[src/rtl/agusec_pkg.sv]
// Shared definitions for the AGU pointer-security bounds-check scheduler:
// tagged-pointer layout, operand width and fault-counter helpers.
package agusec_pkg;

    localparam int PTR_W  = 64;
    localparam int OPND_W = 40;
    localparam int FCNT_W = 16;

    // Tagged pointer: exponent, upper/lower bound fields, low-half flag, address.
    typedef struct packed {
        logic [5:0]  ptr_exp;
        logic [7:0]  ptr_hi;
        logic [7:0]  ptr_low;
        logic        ptr_on_low;
        logic [40:0] addr;
    } ptr_t;

    localparam logic [FCNT_W-1:0] FCNT_MAX = '1;

    function automatic logic [FCNT_W-1:0] fcnt_inc(input logic [FCNT_W-1:0] c);
        return (c == FCNT_MAX) ? c : c + FCNT_W'(1);
    endfunction

endpackage

[src/rtl/agusec_rr_arb.sv]
// Rotating-priority arbiter: one-hot grant to the first requester at or
// above the priority pointer, wrapping at NREQ-1.
module agusec_rr_arb #(
    parameter int  NREQ = 4,
    localparam int PW   = $clog2(NREQ)
) (
    input  logic [NREQ-1:0] req_i,
    input  logic [PW-1:0]   rr_i,
    input  logic            en_i,
    output logic [NREQ-1:0] gnt_o,
    output logic [PW-1:0]   idx_o,
    output logic            any_o
);

    int idx;

    always_comb begin
        gnt_o = '0;
        idx_o = '0;
        any_o = 1'b0;
        idx   = 0;
        if (en_i) begin
            for (int k = 0; k < NREQ; k++) begin
                idx = int'(rr_i) + k;
                if (idx >= NREQ) idx = idx - NREQ;
                if (!any_o && req_i[idx]) begin
                    gnt_o[idx] = 1'b1;
                    idx_o      = PW'(idx);
                    any_o      = 1'b1;
                end
            end
        end
    end

endmodule

[src/rtl/agusec_sched.sv]
// Scheduler sharing one external bounds-check unit among NREQ AGU ports:
// round-robin grant -> S1 check stage -> S2 result stage, with flush and fault count.
module agusec_sched
    import agusec_pkg::*;
#(
    parameter int  NREQ = 4,
    parameter int  TAGW = 6,
    localparam int PW   = $clog2(NREQ)
) (
    input  logic                   clk,
    input  logic                   rst,
    input  logic [NREQ-1:0]        req_vld,
    output logic [NREQ-1:0]        req_rdy,
    input  logic [NREQ*PTR_W-1:0]  req_ptr,
    input  logic [NREQ*OPND_W-1:0] req_a,
    input  logic [NREQ*OPND_W-1:0] req_b,
    input  logic [NREQ*TAGW-1:0]   req_tag,
    input  logic                   sec_en,
    input  logic                   flush,
    output logic [PTR_W-1:0]       chk_ptr,
    output logic [OPND_W-1:0]      chk_a,
    output logic [OPND_W-1:0]      chk_b,
    input  logic                   chk_ok,
    output logic                   res_vld,
    input  logic                   res_stall,
    output logic [PW-1:0]          res_port,
    output logic [TAGW-1:0]        res_tag,
    output logic                   res_fault,
    output logic [FCNT_W-1:0]      fault_cnt
);

    logic              s1_vld_q, s1_vld_d;
    ptr_t              s1_ptr_q, s1_ptr_d;
    logic [OPND_W-1:0] s1_a_q, s1_a_d, s1_b_q, s1_b_d;
    logic [TAGW-1:0]   s1_tag_q, s1_tag_d;
    logic [PW-1:0]     s1_port_q, s1_port_d;

    logic              s2_vld_q, s2_vld_d;
    logic              s2_fault_q, s2_fault_d;
    logic [TAGW-1:0]   s2_tag_q, s2_tag_d;
    logic [PW-1:0]     s2_port_q, s2_port_d;

    logic [PW-1:0]     rr_q, rr_d;
    logic [FCNT_W-1:0] fcnt_q, fcnt_d;

    logic              adv1, adv2;
    logic [NREQ-1:0]   gnt;
    logic [PW-1:0]     gnt_idx;
    logic              gnt_any;

    assign adv2 = ~s2_vld_q | ~res_stall;
    assign adv1 = ~s1_vld_q | adv2;

    agusec_rr_arb #(.NREQ(NREQ)) u_arb (
        .req_i (req_vld),
        .rr_i  (rr_q),
        .en_i  (adv1 & ~flush & ~rst),
        .gnt_o (gnt),
        .idx_o (gnt_idx),
        .any_o (gnt_any)
    );

    assign req_rdy = gnt;

    always_comb begin
        s1_vld_d   = s1_vld_q;
        s1_ptr_d   = s1_ptr_q;
        s1_a_d     = s1_a_q;
        s1_b_d     = s1_b_q;
        s1_tag_d   = s1_tag_q;
        s1_port_d  = s1_port_q;
        s2_vld_d   = s2_vld_q;
        s2_fault_d = s2_fault_q;
        s2_tag_d   = s2_tag_q;
        s2_port_d  = s2_port_q;
        rr_d       = rr_q;
        fcnt_d     = fcnt_q;

        if (flush) begin
            // Flush drops both stages; a result sitting in S2 is never counted.
            s1_vld_d = 1'b0;
            s2_vld_d = 1'b0;
        end else begin
            if (s2_vld_q && !res_stall && s2_fault_q) begin
                fcnt_d = fcnt_inc(fcnt_q);
            end
            if (adv2) begin
                s2_vld_d = s1_vld_q;
                s1_vld_d = 1'b0;
                if (s1_vld_q) begin
                    s2_fault_d = sec_en & ~chk_ok;
                    s2_tag_d   = s1_tag_q;
                    s2_port_d  = s1_port_q;
                end
            end
            if (gnt_any) begin
                s1_vld_d  = 1'b1;
                s1_ptr_d  = ptr_t'(req_ptr[int'(gnt_idx)*PTR_W +: PTR_W]);
                s1_a_d    = req_a[int'(gnt_idx)*OPND_W +: OPND_W];
                s1_b_d    = req_b[int'(gnt_idx)*OPND_W +: OPND_W];
                s1_tag_d  = req_tag[int'(gnt_idx)*TAGW +: TAGW];
                s1_port_d = gnt_idx;
                rr_d      = (gnt_idx == PW'(NREQ-1)) ? '0 : gnt_idx + PW'(1);
            end
        end
    end

    always_ff @(posedge clk) begin
        if (rst) begin
            s1_vld_q   <= 1'b0;
            s1_ptr_q   <= '0;
            s1_a_q     <= '0;
            s1_b_q     <= '0;
            s1_tag_q   <= '0;
            s1_port_q  <= '0;
            s2_vld_q   <= 1'b0;
            s2_fault_q <= 1'b0;
            s2_tag_q   <= '0;
            s2_port_q  <= '0;
            rr_q       <= '0;
            fcnt_q     <= '0;
        end else begin
            s1_vld_q   <= s1_vld_d;
            s1_ptr_q   <= s1_ptr_d;
            s1_a_q     <= s1_a_d;
            s1_b_q     <= s1_b_d;
            s1_tag_q   <= s1_tag_d;
            s1_port_q  <= s1_port_d;
            s2_vld_q   <= s2_vld_d;
            s2_fault_q <= s2_fault_d;
            s2_tag_q   <= s2_tag_d;
            s2_port_q  <= s2_port_d;
            rr_q       <= rr_d;
            fcnt_q     <= fcnt_d;
        end
    end

    assign chk_ptr   = s1_ptr_q;
    assign chk_a     = s1_a_q;
    assign chk_b     = s1_b_q;
    assign res_vld   = s2_vld_q;
    assign res_fault = s2_fault_q;
    assign res_tag   = s2_tag_q;
    assign res_port  = s2_port_q;
    assign fault_cnt = fcnt_q;

endmodule
[config.mk]
export PLATFORM = asap7
export DESIGN_NAME = agusec_sched
export DESIGN_NICKNAME = d
export VERILOG_FILES = /design/src/rtl/agusec_pkg.sv /design/src/rtl/agusec_rr_arb.sv /design/src/rtl/agusec_sched.sv
export SDC_FILE = /design/constraint.sdc
export NUM_CORES = 1
export LEC_CHECK = 0
export ABC_AREA = 1
export BUFFER_PORTS_ARGS = -buffer_cell BUFx2_ASAP7_75t_R
export CORE_AREA = 1.5 1.5 25.1 25.3
export CORNER = BC
export CTS_BUF_LIST = BUFx4_ASAP7_75t_R BUFx8_ASAP7_75t_R
export DETAILED_ROUTE_END_ITERATION = 10
export DIE_AREA = 0 0 26.6 26.8
export PLACE_DENSITY = 0.77
export SLEW_MARGIN = 15
export SYNTH_ARGS = -nofsm -noshare
export SYNTH_HDL_FRONTEND = slang
export SYNTH_SLANG_ARGS = --single-unit
[constraint.sdc]
# times in ps, capacitances in fF
create_clock -name clk -period 375 [get_ports clk]
set_clock_uncertainty 10 [all_clocks]
set_input_delay 37.5 -clock clk [delete_from_list [all_inputs] [get_ports clk]]
set_output_delay 37.5 -clock clk [all_outputs]
set_load 1 [all_outputs]
* After elaboration in Yosys (flattened, before gate mapping)
Cells that the tools add are included.
Storage, ports and cells: register bits 181, bits in latches 0, RAM bits 0, memory bits (read-only) 0, bits of input ports 610, output and inout bits 174, word-level logic and storage cells 130, memories 0
Operators by class: add/subtract/negate cells 9, $mul 2, divide/modulo/power cells 0, $lt $le $gt $ge 12, equal/unequal tests 2, shift-type cells 4, mux-type cells 52, bitwise logic cells 15, reduce and logical (&&, ||, !) cells 18
Operators by type and width (number):
- two-way mux 32 bit | 8
- variable part select 256 x 9 -> 64 bit | 1
- variable part select 160 x 32 -> 40 bit | 1
- variable part select 160 x 9 -> 40 bit | 1
- greater-or-equal comparator 32 x 1 -> 1 bit, second input constant | 4
- less-than comparator 32 x 4 -> 1 bit, second input constant | 4
- greater-or-equal comparator 32 x 4 -> 1 bit, second input constant | 3
- subtractor 32 x 4 -> 32 bit, second input constant | 3
- two-way mux 4 bit | 8
- variable part select 24 x 6 -> 6 bit | 1
- two-way mux 1 bit | 22
- adder 16 x 1 -> 16 bit, second input constant | 1
- equality test 16 bit, second input constant | 1
- two-way mux 2 bit | 6
- bitwise OR 4 bit | 3
- logical AND 1 bit | 9
- binary-select mux 1 bit (select 2 bit) | 4
- demux 1 bit (select 2 bit) | 4
- NOT 1 bit | 7
- adder 2 x 2 -> 3 bit, second input constant | 2
- AND reduction 3 bit | 2
- multiplier 2 x 3 -> 5 bit, second input constant | 1
- zero test 1 bit | 4
- multiplier 2 x 2 -> 4 bit, second input constant | 1
- 10 further kinds | 13

* Longest topological paths before layout
Gate-level depths: netlist of run 1.
depth in word-level cells 25, gate-level depth with buffers 16

* Modules after synthesis
From an unflattened synthesis of run 1, not the netlist that was laid out.
Second synthesis, totals: cells, all modules 1803, area total of the unflattened synthesis 202.239 um2
Modules (own cells, without submodules):
- agusec_sched | times used 1, cells an instance 1715, area each 193.054 um2
- agusec_rr_arb | times used 1, cells an instance 88, area each 9.185 um2

* Least setup slack after synthesis of run 1
OpenSTA, ideal clock, no wires.
kind register -> output, start point reg rr_q[0], end point out req_rdy[2], arrival 233.6 ps, slack 93.9 ps, stages on the path, launching flop included 13, path through DFFHQNx1 > BUFx12f > INVx6 > NAND2x1 > AOI21x1 > NOR2x2 > NAND2x1 > NOR2x1 > OAI21x1 > BUFx6f > INVx5 > BUFx2 > AND2x2
On the way: longest elaborated chain between the ends 20, elaborated cells between the ends (all ways) 74, those cells by class 7 x add/sub; 12 x order compare; 42 x mux; 3 x bitwise; 10 x reduce/logical
Ends and longest elaborated chain:
- from (decl) | line agusec_sched.sv:43 | logic [PW-1:0] rr_q, rr_d;
- from (signal assigned) | line agusec_sched.sv:133 | rr_q <= rr_d;
- branches (longest 18 deep; another with subtractor 32 x 4 -> 32 bit)
- two-way mux 4 bit * | line agusec_rr_arb.sv:26 | if (!any_o && req_i[idx]) begin
- two-way mux 4 bit * | line agusec_rr_arb.sv:22 | if (en_i) begin
- to (decl) | line agusec_sched.sv:13 | output logic [NREQ-1:0] req_rdy,
Every way passes the cells marked *. The select of a mux whose other input is x is not followed.

* Final worst setup path of run 1
start point reg rr_q[0], end point reg s1_ptr_q (netlist bit chk_ptr[39])
On the way: longest elaborated chain between the ends 21, elaborated cells between the ends (all ways) 52, those cells by class 7 x add/sub; 4 x order compare; 1 x shift; 33 x mux; 7 x reduce/logical
Ends and longest elaborated chain:
- branches (longest 21 deep; another with subtractor 32 x 4 -> 32 bit)
- to (signal assigned) | line agusec_sched.sv:124 | s1_ptr_q <= s1_ptr_d;
- to (decl) | line agusec_sched.sv:33 | ptr_t s1_ptr_q, s1_ptr_d;
Parallel ways; which one is timed is not known. The select of a mux whose other input is x is not followed. A chain may end at the register's enable or synchronous reset.

==> metrics, run 1 <==
worst-margin pin slew 216 ps; Area growth, synth to finish 32.6%; Max clock buf depth 2; Worst Hold Class primary input to flip-flop; Post-Route WL roughly 8.9 mm; P per Cell Area 8730 mW/mm^2; DRT iter0 DRCs roughly 570; Tot GR Track Use 0.145; post-synthesis net count 2,718; RSZ-0062 raised after global routing yes; first-pass GRT wire length between 10 and 15 mm; grt ovf 0; # DRC 0; YS warnings 1; Synth top area share 0.214; TritonRoute pass-1 iters 6; Core Area 553 sq um; CP max FO 47; ys async rst share 0; vias in the first global route 23,470; largest net degree at the start of global routing approximately 100; most common cell in the synthesized netlist AOI21x1; M2 wire length just under 3 mm; leakage power 192 nW; fmax 2.70 GHz; Crit path arrival time 404 ps; Initial Util 0.467; crit end category flip-flop; vias per cell 7.54; Post-synth top cells AOI21x1, OAI21x1, NAND3x1, INVx1, NOR2x1; placed cells ~3,000; die area 713 sq um; TritonCTS clock tree built; syn avg cell area 0.122 sq um; share of layout cells above drive strength 1 0.407; Diodes inserted 0; Fillers 2,537; Synth area leader AOI21x1; DR vias between 20,000 and 25,000; die width 26.6 um; net count of the finished layout 3,717; Root Buffer BUFx8; minimum clock period 370 ps; VDD IR max about 0.0031 V; Worst Setup SP rr_q[0]; crit path kind flip-flop to flip-flop; DR WL M4 between 1 and 1.5 mm; crit start category flip-flop; WL M3 3.94 mm; top sig layer M7; final hold vios 0; Antenna Nets Post-Route 0; Post-Synthesis Cell Area 258 sq um; Post-Synthesis Cells about 2,100; Setup violations, final 0; Placer Congestion 0.617; critical path data required time between 400 and 500 ps; max-cap viol count 0; max-slew violations 0; Rows 87; Hold Path Origin req_ptr[255]; CTS Buf Count 17; Die Y around 27 um; DR WL/cell approximately 2.7 um; post-synthesis sequential area ratio 0.204; Port Buf Inserts 783; Slew HR 0.326; Boundary Pins 784; hpwl dp between 6 and 7 mm; number of synthesized register bits roughly 180; Synth cell types 29; CTS HTree Levels 4; worst flop-to-flop path startpoint rr_q[0]; clock-pin slew on the worst setup and hold paths 14 ps; status finished clean; fin crit share 0.986; Non-Filler Instances 3,293; Hold Slack 6.19 ps; synth top area cells AOI21x1, DFFHQNx1, NAND3x1, OAI21x1, NOR2x1; clock sink total roughly 180; ys flop type DFFHQNx1; Clk Latency, worst-skew pair 56 ps
==> final cells by class <==
| type | count | area (sq um) | share of cell area |
|---|---|---|---|
| well taps | 174 | 5.07 | 0.0148 |
| flip-flops and latches | 181 | 52.8 | 0.154 |
| repair inverters | 1 | 0.0875 | 0.000256 |
| repair buffers | 1199 | 92.7 | 0.271 |
| clock inverters | 12 | 1.20 | 0.00349 |
| multi-input cells | 1511 | 178 | 0.521 |
| clock buffers | 19 | 3.18 | 0.00929 |
| inverters | 196 | 8.78 | 0.0256 |
==> path summary, 6_finish.rpt <==
path	to	slack [ps]	cells after the start
hold reg to reg	res_tag[2]	26	1
hold / removal	chk_ptr[63]	6	5
setup / recovery	chk_ptr[39]	5	16
setup reg to reg	chk_ptr[39]	5	16
==> cells by family (layout without fill, tap and decap cells) <==
family	Yosys count	count (layout)	share of synthesized area
AOI/OAI and AO/OA	971	971	0.419
xor gates and xnor gates	3	3	0.00186
buffers and inverters	416	1427	0.106
DFF	181	181	0.204
and+or+nand+nor	537	537	0.269
==> state kept, by name, summed over array words and instances, names as in the netlist <==
| name | count |
|---|---|
| chk_ptr | 64 |
| chk_a | 40 |
| chk_b | 40 |
| fault_cnt | 16 |
| res_tag | 6 |
| s1_tag_q | 6 |
| res_port | 2 |
| rr_q | 2 |
| s1_port_q | 2 |
| res_fault | 1 |
| res_vld | 1 |
| s1_vld_q | 1 |
==> metrics by stage <==
| step | setup WS [ps] | instance area, sq um | total power, mW | setup TNS [ps] | util |
|---|---|---|---|---|---|
| CTS | 3.79 | 341 | 2.97 | 0 | 0.617 |
| global route | -3.36 | 342 | 3.07 | -3.36 | 0.619 |
| detailed placement | 13.9 | 314 | 2.32 | 0 | 0.569 |
| floorplan | 93.9 | 258 | 1.96 | 0 | - |
| global placement | 20.6 | 314 | 2.31 | 0 | 0.569 |
| finish | 5.15 | 342 | 2.99 | 0 | 0.619 |
==> timing repair <==
| item | in CTS | in global routing |
|---|---|---|
| hold buffers | 299 | 3 |
| pin swaps | 1 | 5 |
| setup endpoints to repair | 2 | 22 |
| hold endpoints to repair | 151 | 3 |
| setup buffers | 3 | 4 |
| cloned | 2 | 0 |
| resized for setup | 1 | 7 |
==> layout by cell type, fill, tap and decap left out, types with 3 or more instances in the layout <==
| master | count |
|---|---|
| DFFHQNx1 | 181 |
| OA21x2 | 8 |
| OAI21x1 | 310 |
| NAND2x2 | 6 |
| NAND2x1 | 21 |
| AND3x1 | 7 |
| BUFx6f | 46 |
| OA211x2 | 4 |
| INVx3 | 3 |
| NOR2x1 | 184 |
| NOR2x2 | 6 |
| INVx1 | 193 |
| NAND3x1 | 301 |
| INVx6 | 4 |
| INVx2 | 4 |
| BUFx8 | 17 |
| BUFx2 | 1084 |
| AO21x1 | 173 |
| AND2x2 | 7 |
| BUFx3 | 65 |
| AOI21x1 | 473 |
==> report_power, final <==
part / switching, mW / total, mW / leakage [nW] / internal [mW]
registers: 0.0314 / 0.830 / 29.4 / 0.799
logic: 0.994 / 1.63 / 160 / 0.637
clock network: 0.289 / 0.525 / 3.45 / 0.236
total: 1.31 / 2.99 / 192 / 1.67
==> critical path, cell delays in order, from the launching register on <==
cell	delay, ps
DFFHQNx1	35
BUFx5	26
INVx6	15
NAND2x2	10
NAND2x1	11
NOR2x1	15
AOI21x1	16
NAND2x2	10
NOR2x1	10
OAI21x1	16
BUFx24	28
BUFx6f	47
AOI21x1	16
BUFx2	16
NOR2x1	6
BUFx2	15
AOI21x1	8
==> routing by layer <==
metal | vias to the layer above | GRT usage
M1 | 9210 | -
M2 | 12952 | 0.310
M3 | 2160 | 0.267
M4 | 509 | 0.0723
M5 | 6 | 0.0649
M6 | 4 | 0
M7 | - | 0.000851
(Power assumes the default switching activity.)
==> run 2: changes to the inputs <==
REMOVE_ABC_BUFFERS = 1   (was default)
==> run 2 against run 1 <==
Against the previous run: the run now ends with max-slew violations unresolved; clock power increased by 4.0%; sequential cell count did not move; critical endpoint is now chk_ptr[50]; combinational power fell by 2%; hold slack worse by 3.2 ps; sequential share of layout area is 0.17 points higher; via count fell by 1.9%; setup slack worse by 1.2 ps; utilization shrank 0.65 points; register-to-register slack is essentially flat.
==> metrics, run 2 (same netlist as run 1, synthesis figures left out) <==
crit path kind flip-flop to flip-flop; Fillers 2,504 (-1.3%); die area 713 sq um (unchanged); Rows 87 (unchanged); vias per cell 7.49 (-0.77%); Worst Path Buf+Inv 4 (-2); commonest non-fill, non-tap cell in the layout BUFx2; Pint 1.68 mW (+0.64%); Antenna Nets Post-Route 0 (unchanged); Comb pwr share 0.536 (-0.010); TritonRoute pass-1 iters 6 (unchanged); worst reg2reg setup slack 4 ps (about the same); Slew HR -0.0682 (-0.394); VDD IR max 0.00344 V (+9.3%); clock sink total 181 (unchanged); die width 26.6 um (unchanged); CTS HTree Levels 4 (unchanged); Switching Fraction 0.433 (-0.00677); first-pass GRT wire length 13.0 mm (-1.6%); leakage power 189 nW (-1.5%); Worst Reg-to-Reg Cells 13 (-3); sequential share of power 0.280 (+0.002); Hold Path Origin req_b[0]; Worst Setup Slack, final 3.95 ps (-1.20 ps); Placer Congestion 0.650 (+5.3%); M2 wire length 2.70 mm (-6.7%); P per Cell Area 8770 mW/mm^2 (+0.49%); DR WL M4 1.33 mm (-3.3%); M4 Usage GRT 0.0725 (+0.000271); M2 usage 0.291 (-0.0194); crit end category flip-flop; Crit. path cell count 13 (-3); Boundary Pins 784 (unchanged); worst-margin pin slew 342 ps (+126 ps); setup_tns 0 ps (unchanged); final hold vios 0 (unchanged); CTS Buf Count 17 (unchanged); share of layout cells above drive strength 1 0.399 (-0.00861); Die Y 26.8 um (unchanged); Clk Latency, worst-skew pair 52 ps (-5 ps); max-cap viol count 0 (unchanged); Tot GR Track Use 0.142 (-0.00291); fin util 0.612 (-0.00651); Total Power Consumption 2.97 mW (-0.57%); reg-to-reg endpoint chk_ptr[50]; DRT iter0 DRCs 385 (-32%); failing checks max-slew violations; Post-Route WL 8.62 mm (-2.7%); WL M3 3.94 mm (about the same); Non-Filler Instances 3,255 (-1.2%); Setup violations, final 0 (unchanged); CP max FO 40 (-15%); Port Buf Inserts 783 (unchanged); cell mode on critical path AOI21x1; max-slew violations 31 (+31); crit start category flip-flop; Area growth, synth to finish 31.2%; Max clock buf depth 2 (unchanged); Core Area 553 sq um (unchanged); DR vias 24,366 (-1.9%); worst slack, placed 31.7 ps (+17.8 ps); RSZ-0062 raised after global routing no; Initial Util 0.467 (unchanged); Diodes inserted 0 (unchanged); clock share of power 0.184 (+0.008); net count of the finished layout 3,679 (-1.0%); Multi-input gate area 178 sq um (-0.16%); TritonCTS clock tree built; FF+latch area 52.8 sq um (about the same); # DRC 0 (unchanged); slowest CP cell DFFHQNx2; crit path cell chain BUFx3 -> XNOR2x2 -> OAI21x1 -> AOI21x1 -> NAND2x1 -> NOR2x1 -> OAI21x1 -> BUFx6f -> BUFx3 -> AOI21x1 -> NOR2x1 -> BUFx2 -> AOI21x1; Worst Hold Class primary input to flip-flop; Root Buffer BUFx8; worst flop-to-flop path startpoint rr_q[0]; critical path data required time 407 ps (-2 ps); M3 usage 0.271 (+0.00385); sw power 1.29 mW (-2.1%); Crit path arrival time 403 ps (about the same); Largest register FFs 64 (unchanged); fin crit share 0.989 (+0.00320); status finished with violations; grt ovf 0 (unchanged); minimum clock period 371 ps (+1.20 ps); clock-pin slew on the worst setup and hold paths 15 ps (about the same); most frequent cells in the layout BUFx2, AOI21x1, OAI21x1, NAND3x1, INVx1; fmax 2.70 GHz (-0.32%); hpwl dp 6.84 mm (+0.24%); DR WL/cell 2.65 um (-1.5%); vias in the first global route 23,434 (-0.15%); family with the most delay on the worst path buffers and inverters; max incr delay on CP 56 ps (+10 ps); Hold Crit Endpoint chk_b[0]; placed cells 2,967 (+0.54%); largest net degree at the start of global routing 91 (-13%); layer with the highest usage M2; Hold Path Cell Cnt 5 (unchanged)
## run 2: changes by cell type in the layout (fill, tap and decap cells not counted), sizes merged
cell | before | now
BUF | 1218 | 1186
INV | 208 | 202
## run 2: worst max-delay path by stage
stage	start	end	slack, ps
final	rr_q[0]	chk_ptr[50]	4
after global routing	rr_q[0]	req_rdy[1]	6
after CTS	rr_q[0]	req_rdy[1]	9
after detailed placement	rr_q[0]	chk_b[25]	32
after global placement	rr_q[0]	chk_a[22]	29
after floorplan	rr_q[0]	rr_q[0]	-1119
## run 2: worst reg2reg max path, stage delays in order, from the launching register on
cell and delay (ps):
DFFHQNx2 56, BUFx3 22, XNOR2x2 28, OAI21x1 16
AOI21x1 11, NAND2x1 13, NOR2x1 11, OAI21x1 16
BUFx6f 28, BUFx3 102, AOI21x1 18, NOR2x1 9
BUFx2 15, AOI21x1 8
## run 2: power by group through the flow
stage,clock network [mW],logic [mW],registers [mW]
after floorplan,0,1.17,0.847
after global placement,0,1.45,0.854
after detailed placement,0,1.47,0.855
after CTS,0.552,1.57,0.833
after global routing,0.574,1.65,0.834
final,0.546,1.59,0.832
## run 2: layout make-up
class                           count  area share
Multi-Input combinational cell   1511       0.526
Timing Repair Buffer             1162       0.264
Sequential cell                   181       0.156
Inverter                          196      0.0259
Tap cell                          174      0.0150
Clock buffer                       24      0.0113
Clock inverter                      7     0.00232
## run 2: what timing repair did
item,in CTS,in global routing
resized for setup,1,0
hold endpoints to repair,141,4
hold buffers,248,4
setup buffers,0,5
endpoints found under the setup margin,3,3
pin swaps,0,0
## run 2: per-stage QoR
step	instance area (sq um)	hold slack (ps)
6_report	339	2.97
5_1_grt	339	0.112
4_1_cts	338	0.00379
3_5_place_dp	315	26.5
3_3_place_gp	315	25.9
2_1_floorplan	239	22.2
## run 2: routing by layer
layer	vias to the layer above	part of all wire
M2	12627	0.31
M7	-	0
M3	2072	0.46
M5	6	0.076
M6	2	0
M1	9134	-
M4	525	0.15
